## src/rtl/px_adc_capture_engine.sv

```systemverilog
// Multi-channel serial ADC capture engine: shared CS/SCLK, channel-tagged FIFO, APB3 control/status/data.
// Optional: define SENSEYE_ADC_TIMESTAMP_EN to tag each frame's FIFO words with a SYSCLK/16 timestamp in [31:16].
module px_adc_capture_engine #(
    parameter int NUM_CH     = 4,
    parameter int SAMPLE_W   = 12,
    parameter int FIFO_DEPTH = 64,
    parameter int SCLK_DIV   = 4
) (
    input  logic              SYSCLK,
    input  logic              NSYSRESET,
    input  logic              PSEL,
    input  logic              PENABLE,
    input  logic              PWRITE,
    input  logic [3:0]        PADDR,
    input  logic [31:0]       PWDATA,
    output logic [31:0]       PRDATA,
    output logic              PREADY,
    output logic              PSLVERR,
    input  logic [NUM_CH-1:0] adc_din,
    output logic              adc_cs,
    output logic              adc_sclk,
    output logic              irq,
    output logic              tp_full,
    output logic              tp_empty,
    output logic              tp_busy
);
    localparam int AW  = $clog2(FIFO_DEPTH);
    localparam int LW  = AW + 1;
    localparam int PW  = $clog2(2 * SCLK_DIV);
    localparam int CHW = (NUM_CH > 1) ? $clog2(NUM_CH) : 1;
    localparam logic [PW-1:0] PH_DIV   = PW'(SCLK_DIV);
    localparam logic [PW-1:0] PH_LAST  = PW'(2 * SCLK_DIV - 1);
    localparam logic [LW-1:0] LVL_FULL = LW'(FIFO_DEPTH);

    typedef enum logic [1:0] {
        ST_IDLE  = 2'd0,
        ST_CONV  = 2'd1,
        ST_QUIET = 2'd2,
        ST_PUSH  = 2'd3
    } state_t;

    state_t              state_r, state_nxt_s;
    logic [PW-1:0]       ph_r, ph_nxt_s, ph_inc_s;
    logic [3:0]          bit_r, bit_nxt_s;
    logic [CHW-1:0]      ch_r, ch_nxt_s, first_ch_s, next_ch_s;
    logic                has_next_s;
    logic                cs_r, cs_nxt_s, sclk_r, sclk_nxt_s;
    logic                start_s, sample_en_s, push_s, frame_done_s, stop_s, last_frame_s;
    logic [NUM_CH-1:0]   fmask_r;
    logic [SAMPLE_W-1:0] sh_r [NUM_CH];

    logic                run_r, irq_en_r, ovf_r, irq_r;
    logic [NUM_CH-1:0]   mask_r;
    logic [7:0]          thr_r;
    logic [31:0]         frames_r, frame_cnt_r;

    logic [31:0]         mem_r [FIFO_DEPTH];
    logic [AW-1:0]       wr_ptr_r, rd_ptr_r;
    logic [LW-1:0]       level_r;
    logic                empty_s, full_s, pop_s, push_ok_s, ovf_set_s;
    logic                acc_s, wr_s, rd_data_s;
    logic [15:0]         ts_hi_s;
    logic [31:0]         push_word_s, ctrl_rd_s, status_rd_s, prdata_s;
    logic [1:0]          unused_s;

    assign unused_s  = PADDR[1:0];
    assign acc_s     = PSEL & PENABLE;
    assign wr_s      = acc_s & PWRITE;
    assign rd_data_s = acc_s & ~PWRITE & (PADDR[3:2] == 2'd2);
    assign empty_s   = (level_r == {LW{1'b0}});
    assign full_s    = (level_r == LVL_FULL);
    assign pop_s     = rd_data_s & ~empty_s;
    assign push_ok_s = push_s & (~full_s | pop_s);
    assign ovf_set_s = push_s & full_s & ~pop_s;
    assign ph_inc_s  = ph_r + PW'(1);
    assign last_frame_s = (frames_r != 32'd0) && ((frame_cnt_r + 32'd1) == frames_r);
    assign push_word_s  = {ts_hi_s, 4'(ch_r), 12'(sh_r[ch_r])};

`ifdef SENSEYE_ADC_TIMESTAMP_EN
    logic [3:0]  ts_pre_r;
    logic [15:0] ts_cnt_r, ts_lat_r;

    // Free-running SYSCLK/16 time base, latched on the edge where a frame's CS falls
    always_ff @(posedge SYSCLK or negedge NSYSRESET) begin
        if (!NSYSRESET) begin
            ts_pre_r <= 4'd0;
            ts_cnt_r <= 16'd0;
            ts_lat_r <= 16'd0;
        end else begin
            ts_pre_r <= ts_pre_r + 4'd1;
            if (ts_pre_r == 4'hF) ts_cnt_r <= ts_cnt_r + 16'd1;
            if (start_s) ts_lat_r <= ts_cnt_r;
        end
    end
    assign ts_hi_s = ts_lat_r;
`else
    assign ts_hi_s = 16'd0;
`endif

    // Lowest enabled channel of the frame, and the next enabled channel above ch_r
    always_comb begin
        first_ch_s = '0;
        next_ch_s  = '0;
        has_next_s = 1'b0;
        for (int k = NUM_CH - 1; k >= 0; k--) begin
            first_ch_s = fmask_r[k] ? CHW'(k) : first_ch_s;
            next_ch_s  = (fmask_r[k] && (CHW'(k) > ch_r)) ? CHW'(k) : next_ch_s;
            has_next_s = has_next_s | (fmask_r[k] && (CHW'(k) > ch_r));
        end
    end

    // FSM state register
    always_ff @(posedge SYSCLK or negedge NSYSRESET) begin
        if (!NSYSRESET) state_r <= ST_IDLE;
        else            state_r <= state_nxt_s;
    end

    // Next-state logic and next values of the serial interface
    always_comb begin
        state_nxt_s  = state_r;
        ph_nxt_s     = ph_r;
        bit_nxt_s    = bit_r;
        ch_nxt_s     = ch_r;
        cs_nxt_s     = 1'b1;
        sclk_nxt_s   = 1'b1;
        start_s      = 1'b0;
        sample_en_s  = 1'b0;
        push_s       = 1'b0;
        frame_done_s = 1'b0;
        stop_s       = 1'b0;
        case (state_r)
            ST_IDLE: begin
                if (run_r && (mask_r != '0)) begin
                    state_nxt_s = ST_CONV;
                    start_s     = 1'b1;
                    cs_nxt_s    = 1'b0;
                    sclk_nxt_s  = 1'b0;
                    ph_nxt_s    = '0;
                    bit_nxt_s   = 4'd0;
                end else begin
                    state_nxt_s = ST_IDLE;
                end
            end
            ST_CONV: begin
                cs_nxt_s = 1'b0;
                if (ph_r == PH_LAST) begin
                    ph_nxt_s = '0;
                    if (bit_r == 4'd15) begin
                        state_nxt_s = ST_QUIET;
                        cs_nxt_s    = 1'b1;
                        sclk_nxt_s  = 1'b1;
                    end else begin
                        bit_nxt_s  = bit_r + 4'd1;
                        sclk_nxt_s = 1'b0;
                    end
                end else begin
                    ph_nxt_s    = ph_inc_s;
                    sclk_nxt_s  = (ph_inc_s >= PH_DIV);
                    sample_en_s = (ph_inc_s == PH_DIV);
                end
            end
            ST_QUIET: begin
                if (ph_r == PH_LAST) begin
                    state_nxt_s = ST_PUSH;
                    ph_nxt_s    = '0;
                    ch_nxt_s    = first_ch_s;
                end else begin
                    ph_nxt_s = ph_inc_s;
                end
            end
            ST_PUSH: begin
                push_s = 1'b1;
                if (has_next_s) begin
                    ch_nxt_s = next_ch_s;
                end else begin
                    frame_done_s = 1'b1;
                    if (!run_r || last_frame_s) begin
                        state_nxt_s = ST_IDLE;
                        stop_s      = last_frame_s;
                    end else if (mask_r != '0) begin
                        state_nxt_s = ST_CONV;
                        start_s     = 1'b1;
                        cs_nxt_s    = 1'b0;
                        sclk_nxt_s  = 1'b0;
                        ph_nxt_s    = '0;
                        bit_nxt_s   = 4'd0;
                    end else begin
                        state_nxt_s = ST_IDLE;
                    end
                end
            end
            default: state_nxt_s = ST_IDLE;
        endcase
    end

    // Serial interface registers and per-channel shift registers
    always_ff @(posedge SYSCLK or negedge NSYSRESET) begin
        if (!NSYSRESET) begin
            ph_r    <= '0;
            bit_r   <= 4'd0;
            ch_r    <= '0;
            cs_r    <= 1'b1;
            sclk_r  <= 1'b1;
            fmask_r <= '0;
            for (int k = 0; k < NUM_CH; k++) sh_r[k] <= '0;
        end else begin
            ph_r   <= ph_nxt_s;
            bit_r  <= bit_nxt_s;
            ch_r   <= ch_nxt_s;
            cs_r   <= cs_nxt_s;
            sclk_r <= sclk_nxt_s;
            if (start_s) fmask_r <= mask_r;
            if (sample_en_s) begin
                for (int k = 0; k < NUM_CH; k++) sh_r[k] <= {sh_r[k][SAMPLE_W-2:0], adc_din[k]};
            end
        end
    end

    // APB-visible registers, frame counter, sticky overflow and registered interrupt
    always_ff @(posedge SYSCLK or negedge NSYSRESET) begin
        if (!NSYSRESET) begin
            run_r       <= 1'b0;
            irq_en_r    <= 1'b0;
            mask_r      <= '0;
            thr_r       <= 8'd0;
            frames_r    <= 32'd0;
            frame_cnt_r <= 32'd0;
            ovf_r       <= 1'b0;
            irq_r       <= 1'b0;
        end else begin
            if (wr_s && (PADDR[3:2] == 2'd0)) begin
                run_r    <= PWDATA[0];
                irq_en_r <= PWDATA[1];
                mask_r   <= PWDATA[8 +: NUM_CH];
                thr_r    <= PWDATA[31:24];
            end else if (stop_s) begin
                run_r <= 1'b0;
            end
            if (wr_s && (PADDR[3:2] == 2'd3)) frames_r <= PWDATA;
            if (wr_s && (PADDR[3:2] == 2'd0) && PWDATA[0]) frame_cnt_r <= 32'd0;
            else if (frame_done_s)                         frame_cnt_r <= frame_cnt_r + 32'd1;
            if (ovf_set_s)                                          ovf_r <= 1'b1;
            else if (wr_s && (PADDR[3:2] == 2'd1) && PWDATA[3])     ovf_r <= 1'b0;
            irq_r <= irq_en_r & (((thr_r != 8'd0) & (9'(level_r) >= {1'b0, thr_r})) | ovf_r);
        end
    end

    // FIFO pointers and fill level; a pop frees the slot a same-cycle push needs when full
    always_ff @(posedge SYSCLK or negedge NSYSRESET) begin
        if (!NSYSRESET) begin
            wr_ptr_r <= '0;
            rd_ptr_r <= '0;
            level_r  <= '0;
        end else begin
            if (push_ok_s) wr_ptr_r <= wr_ptr_r + AW'(1);
            if (pop_s)     rd_ptr_r <= rd_ptr_r + AW'(1);
            case ({push_ok_s, pop_s})
                2'b10:   level_r <= level_r + LW'(1);
                2'b01:   level_r <= level_r - LW'(1);
                default: level_r <= level_r;
            endcase
        end
    end

    // FIFO storage
    always_ff @(posedge SYSCLK) begin
        if (push_ok_s) mem_r[wr_ptr_r] <= push_word_s;
    end

    // Register readback assembly and APB read mux
    always_comb begin
        ctrl_rd_s                = 32'd0;
        ctrl_rd_s[0]             = run_r;
        ctrl_rd_s[1]             = irq_en_r;
        ctrl_rd_s[8 +: NUM_CH]   = mask_r;
        ctrl_rd_s[31:24]         = thr_r;
        status_rd_s              = 32'd0;
        status_rd_s[0]           = empty_s;
        status_rd_s[1]           = full_s;
        status_rd_s[2]           = (state_r != ST_IDLE);
        status_rd_s[3]           = ovf_r;
        status_rd_s[16 +: LW]    = level_r;
        prdata_s                 = 32'd0;
        if (PSEL && !PWRITE) begin
            case (PADDR[3:2])
                2'd0:    prdata_s = ctrl_rd_s;
                2'd1:    prdata_s = status_rd_s;
                2'd2:    prdata_s = empty_s ? 32'd0 : mem_r[rd_ptr_r];
                2'd3:    prdata_s = frames_r;
                default: prdata_s = 32'd0;
            endcase
        end else begin
            prdata_s = 32'd0;
        end
    end

    assign PRDATA   = prdata_s;
    assign PREADY   = 1'b1;
    assign PSLVERR  = rd_data_s & empty_s;
    assign adc_cs   = cs_r;
    assign adc_sclk = sclk_r;
    assign irq      = irq_r;
    assign tp_full  = full_s;
    assign tp_empty = empty_s;
    assign tp_busy  = (state_r != ST_IDLE);

endmodule
```

## config.mk

```make
export PLATFORM = ihp-sg13g2
export DESIGN_NAME = px_adc_capture_engine
export DESIGN_NICKNAME = d
export VERILOG_FILES = /design/src/rtl/px_adc_capture_engine.sv
export SDC_FILE = /design/constraint.sdc
export NUM_CORES = 1
export LEC_CHECK = 0
export ABC_AREA = 1
export BUFFER_PORTS_ARGS = -buffer_cell sg13g2_buf_2
export CAP_MARGIN = 20
export CORE_ASPECT_RATIO = 0.6
export CORE_MARGIN = 24
export CORE_UTILIZATION = 50
export CTS_BUF_LIST = sg13g2_buf_4 sg13g2_buf_8
export DETAILED_ROUTE_END_ITERATION = 6
export GPL_ROUTABILITY_DRIVEN = 0
export PLACE_DENSITY_LB_ADDON = 0.25
export SYNTH_ARGS = -nofsm -noshare
export SYNTH_HDL_FRONTEND = slang
export SYNTH_SLANG_ARGS = --single-unit
```

## constraint.sdc

```tcl
create_clock -name SYSCLK -period 3.65 [get_ports SYSCLK]
set_input_delay 0.1825 -clock SYSCLK [delete_from_list [all_inputs] [get_ports SYSCLK]]
set_output_delay 0.1825 -clock SYSCLK [all_outputs]
set_load 0.005 [all_outputs]
```

==> summary.md, run 1 <==
| Metric | Value |
|---|---|
| Share of layout cells above drive strength 1 | `5.22%` |
| FF/Latch Area | `51900 um^2` |
| Type of the worst setup path | `flip-flop to flip-flop` |
| Post-route cell area | `106000 um^2` |
| Clk sink count | `1060` |
| Num CTS Buffers | `182` |
| Top post-synthesis cells by count | `1282 x nand2_1, 1079 x o21ai_1, 1060 x dfrbpq_1` |
| Die Wd | `602 um` |
| Initial DRC count | `2075` |
| Final worst-path cycle share | `99.0%` |
| Nets | `7280` |
| Syn-to-layout area delta | `15.3%` |
| Area of the multi-input gates | `35000 um^2` |
| Max-Slew Margin vs Limit | `58.4%` |
| Critical path peak fanout | `6` |
| Final worst slack | `0.0352 ns` |
| Power, Total | `36.2 mW` |
| Fmax | `277 MHz` |
| RR Startpoint | `frame_cnt_r[0]` |
| Layout Utilization | `58.3%` |
| Setup Skew | `0.0184 ns` |
| Most frequent cell after synthesis | `nand2_1` |
| Min-Delay Path Class | `primary input to flip-flop` |
| Failing checks | `max-fanout violations` |
| Number of max-fanout violations in the final report | `1` |
| Initial antenna violation count | `0` |
| Unrepaired setup endpoints after global routing | `true` |
| Setup crit end kind | `flip-flop` |
| Yosys top cell area share | `56.3%` |
| Filler cell count | `9790` |
| Wirelength per Cell | `30.0 um` |
| Gr ovfl total | `0` |
| Simple-gate portion of the synthesized area | `21.8%` |
| Final antenna-violating net count | `0` |
| Tmin final | `3.61 ns` |
| Post-Syn Instances | `5816` |
| Fin. max-slew vios | `0` |
| Routed WL | `218 mm` |
| Placed cell area | `101000 um^2` |
| Core Area | `182000 um^2` |
| Initial Util | `50.6%` |
| Residual DRC | `0` |
| Required @ worst endpoint | `3.97 ns` |
| CTS max path bufs | `4` |
| Tap Count | `0` |
| CP Launch Type | `flip-flop` |
| Synth Warn # | `1` |
| Arr. time, crit path | `3.93 ns` |
| Hold_sp | `PENABLE` |
| Die area | `229000 um^2` |
| Port Buffers | `81` |
| Worst skew pair latency | `0.48 ns` |
| Yosys top cell by area | `dfrbpq_1` |
| Ranking of synthesized cells by area | `dfrbpq_1 56%, o21ai_1 11%, nand2_1 10%` |
| Top FF cell, synth | `dfrbpq_1` |
| Root Buffer | `buf_8` |
| Hold_ws | `0.113 ns` |
| Final hold vios | `0` |
| Row cnt | `87` |
| Setup violators final | `0` |
| Vias in the first global route | `44500` |
| #FFs+latches synth | `1060` |
| Largest net degree at the start of global routing | `17` |
| Ports | `85` |
| # diodes | `0` |
| H-tree depth | `5` |
| Mapped Avg Cell Area | `15.9 um^2` |
| Final TNS setup | `0 ns` |
| Compound-gate portion of the synthesized area | `14.8%` |
| CTS tree | `built` |
| DIE HEIGHT | `381 um` |
| Max Cap Viol | `0` |
| Clock slew at reported path FFs | `0.03 ns` |
| Peak supply drop | `11200 uV` |
| Outcome | `complete, but fails checks` |
| Worst R2R Setup Slack | `0.04 ns` |
| Largest family of logic cells by synthesized area | `simple AND/OR/NAND/NOR gates` |
| Setup WS pre-CTS | `-0.103 ns` |
| DRT Pass-1 Iters | `5` |
| Netlist cell types | `33` |
| Layout Cells excl Fill | `7239` |
| Inst Count DP | `6979` |
| Vias post-DR | `43500` |
| XOR/XNOR share of the synthesized area | `0.708%` |
| First-pass GRT wire length | `321 mm` |
| Register area share after synthesis | `56.3%` |
| Worst Max-Slew Pin Slew | `1.04 ns` |
| Vias/cell | `6.01` |
| Mux cell area share after synthesis | `0.689%` |
| Cell area after synthesis | `92200 um^2` |
| Crit path from | `frame_cnt_r[0]` |
| Pleak | `5230 nW` |
| Power Density | `341 nW/um^2` |
| All-layer global routing usage | `12.0%` |
| Post-DP HPWL | `169 mm` |
placed cells by master (no fill, tap or decap), drive strengths merged:
master          n
tiehi         897
nand2b        405
nand3         557
nor2b          14
nand2        1300
buf          1084
mux2           35
a22oi         131
nor4            8
a21o           17
and2            8
nor2          108
a21oi         196
dfrbpq       1060
o21ai        1079
or4             1
inv           158
xnor2          36
dlygate4sd3    39
nand3b          7
and3            2
nor3           38
xor2            9
a221oi         31
nand4          19
layout make-up:
cell class | count | area share, %
clock buffers | 187 | 4.15
clock inverters | 1 | 0.0102
inverters | 157 | 0.809
multi-input cells | 4001 | 33.0
flip-flops and latches | 1060 | 48.9
tie cells | 897 | 6.12
repair buffers | 936 | 7.09
layer usage:
metal,GRT usage [%],up-vias,routed length [um]
Metal1,-,22200,-
Metal2,23.1,20200,91200
Metal3,24.1,1030,119000
Metal4,0.154,46,6340
Metal5,0.236,-,1430
sequential cells by signal (all words and copies together), names as in the netlist:
| register | cells |
|---|---|
| mem_r | 896 |
| ch_r | 2 |
| sh_r | 48 |
| state_r | 2 |
| bit_r | 4 |
| level_r | 7 |
| thr_r | 8 |
| frame_cnt_r | 32 |
| run_r | 1 |
| irq | 1 |
| mask_r | 4 |
| wr_ptr_r | 6 |
| ovf_r | 1 |
| fmask_r | 4 |
| ph_r | 3 |
| frames_r | 32 |
| adc_sclk | 1 |
| irq_en_r | 1 |
| adc_cs | 1 |
| rd_ptr_r | 6 |
report_power, final:
group	switching [mW]	internal, mW
combinational	7.60	2.97
clock	3.06	3.78
sequential	0.763	18.0
worst max-delay path: stages, from the launching register on:
cell      delay (ns)
dfrbpq_2        0.22
nand2_2         0.08
nor3_2          0.11
nand4_1         0.21
nor3_2          0.16
nand4_1         0.22
nor3_2          0.17
nand4_1         0.20
nor3_2          0.14
nand3_1         0.13
nor3_2          0.12
nand3_1         0.18
nor3_2          0.16
nand3_1         0.20
nor2_2          0.12
nand2_2         0.08
nand2_1         0.07
xnor2_1         0.10
nand3_1         0.27
buf_2           0.19
nand2_2         0.05
nand2_2         0.06
buf_4           0.09
nand2_2         0.05
nand2_2         0.05
o21ai_1         0.05
logic make-up (layout without fill, tap and decap cells):
group,Yosys count,in the layout
DFF,1060,1060
and+or+nand+nor,2467,2467
muxes,35,35
other,1,897
AOI/OAI and AO/OA,1454,1454
xor gates and xnor gates,45,45
buffers and inverters,754,1281
timing repair:
action,4_1_cts,5_1_grt
pin swaps,6,26
setup buffers,5,28
gates resized for setup,0,13
hold buffers,39,0
endpoints found under the setup margin,13,18
endpoints found under the hold margin,51,0
worst paths after layout:
| check | depth (start not counted) | to |
|---|---|---|
| max | 25 | ph_r[1] |
| min | 4 | ovf_r |
| max reg2reg | 25 | ph_r[1] |
| min reg2reg | 2 | mem_r[44][6] |
| max in group asynchronous | 6 | sh_r[24] |
| min in group asynchronous | 2 | frame_cnt_r[10] |
(Power assumes the default switching activity.)
==> run 2: changes to the inputs <==
--- a/config.mk
+++ b/config.mk
@@ -15,6 +15,7 @@
 export DETAILED_ROUTE_END_ITERATION = 6
 export GPL_ROUTABILITY_DRIVEN = 0
 export PLACE_DENSITY_LB_ADDON = 0.25
+export REMOVE_ABC_BUFFERS = 1
 export SYNTH_ARGS = -nofsm -noshare
 export SYNTH_HDL_FRONTEND = slang
 export SYNTH_SLANG_ARGS = --single-unit
==> run 2 against run 1 <==
The run still ends with max-fanout violations unresolved. Final area hardly changed. Combinational power hardly changed. Power is 0.72% higher. Global-route usage is 0.12 points higher. Clock-buffer cell count stayed put. Cell count is 0.21% lower. First-iteration DRC count is 6.7% higher. Worst hold slack worse by 0.038 ns. Fmax is 2.5% higher. Non-clock buffer count is 15 lower. Utilization hardly changed. Clock power hardly changed. Critical path type unchanged. Largest cell class unchanged.
==> summary.md, run 2 (synthesis gave the netlist of run 1 again) <==
| Metric | Value |
|---|---|
| Fmax | `283 MHz` |
| Min-Delay Path Class | `primary input to flip-flop` |
| Setup violators final | `0` |
| Combinational group share of total power | `29.6%` |
| Syn-to-layout area delta | `15.2%` |
| Final worst-path cycle share | `96.7%` |
| Worst skew pair latency | `0.48 ns` |
| Hold Path Depth | `4` |
| H-tree depth | `5` |
| Max stage delay on crit path | `0.21 ns` |
| Placed cell area | `101000 um^2` |
| Worst R2R Setup Slack | `0.12 ns` |
| WL Metal2 | `92.0 mm` |
| Max-Slew Margin vs Limit | `60.5%` |
| Sequential Power Share | `51.5%` |
| Arr. time, crit path | `3.86 ns` |
| Initial Util | `50.6%` |
| DIE HEIGHT | `381 um` |
| R2R cell count | `28` |
| CTS max path bufs | `4` |
| Tap Count | `0` |
| First-pass GRT wire length | `324 mm` |
| Vias post-DR | `43300` |
| CTS tree | `built` |
| RR Startpoint | `frame_cnt_r[0]` |
| Failing checks | `max-fanout violations` |
| Peak supply drop | `25000 uV` |
| CP Launch Type | `flip-flop` |
| Tmin final | `3.53 ns` |
| Post-route cell area | `106000 um^2` |
| Filler cell count | `9796` |
| Unrepaired setup endpoints after global routing | `true` |
| Metal4 WL | `5.91 mm` |
| Post-DP HPWL | `170 mm` |
| Critical path peak fanout | `6` |
| Max Cap Viol | `0` |
| # diodes | `0` |
| Clock slew at reported path FFs | `0.03 ns` |
| Core Area | `182000 um^2` |
| Reg with most FFs | `mem_r` |
| Die area | `229000 um^2` |
| Clk sink count | `1060` |
| Initial antenna violation count | `0` |
| Routed WL | `220 mm` |
| Initial DRC count | `2215` |
| Area of the multi-input gates | `35100 um^2` |
| Cell mode on critical path | `nand2_2` |
| Sw Ratio | `32.1%` |
| Die Wd | `602 um` |
| Most frequent cells in the layout | `1276 x nand2_1, 1079 x o21ai_1, 1057 x dfrbpq_1` |
| Type of the worst setup path | `flip-flop to flip-flop` |
| Max reg flops | `896` |
| All-layer global routing usage | `12.1%` |
| Port Buffers | `81` |
| Final antenna-violating net count | `0` |
| Part of the power in the clock network | `18.9%` |
| Crit path from | `frame_cnt_r[0]` |
| Root Buffer | `buf_8` |
| FF/Latch Area | `51900 um^2` |
| Vias/cell | `5.99` |
| Worst Max-Slew Pin Slew | `0.990 ns` |
| Required @ worst endpoint | `3.99 ns` |
| Psw | `11.7 mW` |
| Pleak | `5240 nW` |
| Wirelength per Cell | `30.4 um` |
| Share of layout cells above drive strength 1 | `5.66%` |
| CP Capture Point | `ph_r[0]` |
| Largest net degree at the start of global routing | `17` |
| Gr ovfl total | `0` |
| Most common cell after layout, fill and taps aside | `nand2_1` |
| Setup crit end kind | `flip-flop` |
| Int Power | `24.8 mW` |
| Fin. max-slew vios | `0` |
| Outcome | `complete, but fails checks` |
| Worst path slowest cell | `nand4_1` |
| Worst reg2reg path endpoint | `ph_r[0]` |
| Final hold vios | `0` |
| Number of max-fanout violations in the final report | `1` |
| Residual DRC | `0` |
| Metal3 WL post-DR | `120 mm` |
| Nets | `7265` |
| Setup Skew | `0.0221 ns` |
| Row cnt | `87` |
| DRT Pass-1 Iters | `5` |
| Ports | `85` |
| Final TNS setup | `0 ns` |
| Num CTS Buffers | `182` |
| Top Registers | `mem_r (896), sh_r (48)` |
| Vias in the first global route | `44500` |
| Power Density | `343 nW/um^2` |
## run 2: worst min-delay path by stage
stage	startpoint	end	slack [ns]
after floorplan	irq_en_r	irq	0.26
after global placement	mem_r[52][5]	mem_r[52][5]	0.27
after detailed placement	mem_r[40][11]	mem_r[40][11]	0.28
after CTS	PWRITE	ovf_r	0.0003
after global routing	PWRITE	ovf_r	0.02
final	PWRITE	ovf_r	0.07
## run 2: power by group through the flow
stage               clock, mW  combinational (mW)  sequential, mW
finish                   6.88                10.8            18.8
global route             7.30                11.8            18.9
CTS                      6.85                10.5            18.8
detailed placement          0                10.5            18.9
global placement            0                10.4            18.9
floorplan                   0                6.16            18.9
## run 2: critical path: cells and delay by family (launching register included)
family                 cells  cell delay (ns)
AOI/OAI and AO/OA          1             0.04
and+or+nand+nor           23             2.70
DFF                        1             0.20
buffers and inverters      4             0.45
## run 2: area by class of cell
| cell class | count | area share (%) |
|---|---|---|
| tie cells | 897 | 6.13 |
| clock buffers | 187 | 4.15 |
| inverters | 157 | 0.811 |
| repair buffers | 921 | 7.01 |
| clock inverters | 1 | 0.0102 |
| flip-flops and latches | 1060 | 48.9 |
| multi-input cells | 4001 | 33.0 |
## run 2: what timing repair did
action	CTS	global route
endpoints found under the hold margin	50	0
endpoints found under the setup margin	26	29
gates resized for setup	1	20
pin swaps	3	18
setup buffers	4	21
hold buffers	37	0
## run 2: layer usage
layer   up-vias  global-route usage, %  part of all wire, %
Metal1    22200                      -                    -
Metal2    20000                   23.4                   42
Metal4       61                 0.0672                  2.7
Metal3     1024                   24.4                   55
Metal5        -                  0.174                 0.58
## run 2: stage by stage
stage | hold slack [ns] | std cells | utilization (%) | power, mW | setup slack [ns]
after detailed placement | 0.278 | 6974 | 55.4 | 29.4 | -0.134
after global placement | 0.275 | 6974 | 55.4 | 29.3 | -0.0436
after CTS | 0.000334 | 7203 | 58.1 | 36.2 | 0.00351
final | 0.0746 | 7224 | 58.3 | 36.5 | 0.122
after global routing | 0.0160 | 7224 | 58.3 | 37.9 | -0.0920
after floorplan | 0.256 | 6115 | - | 25.0 | -4.31
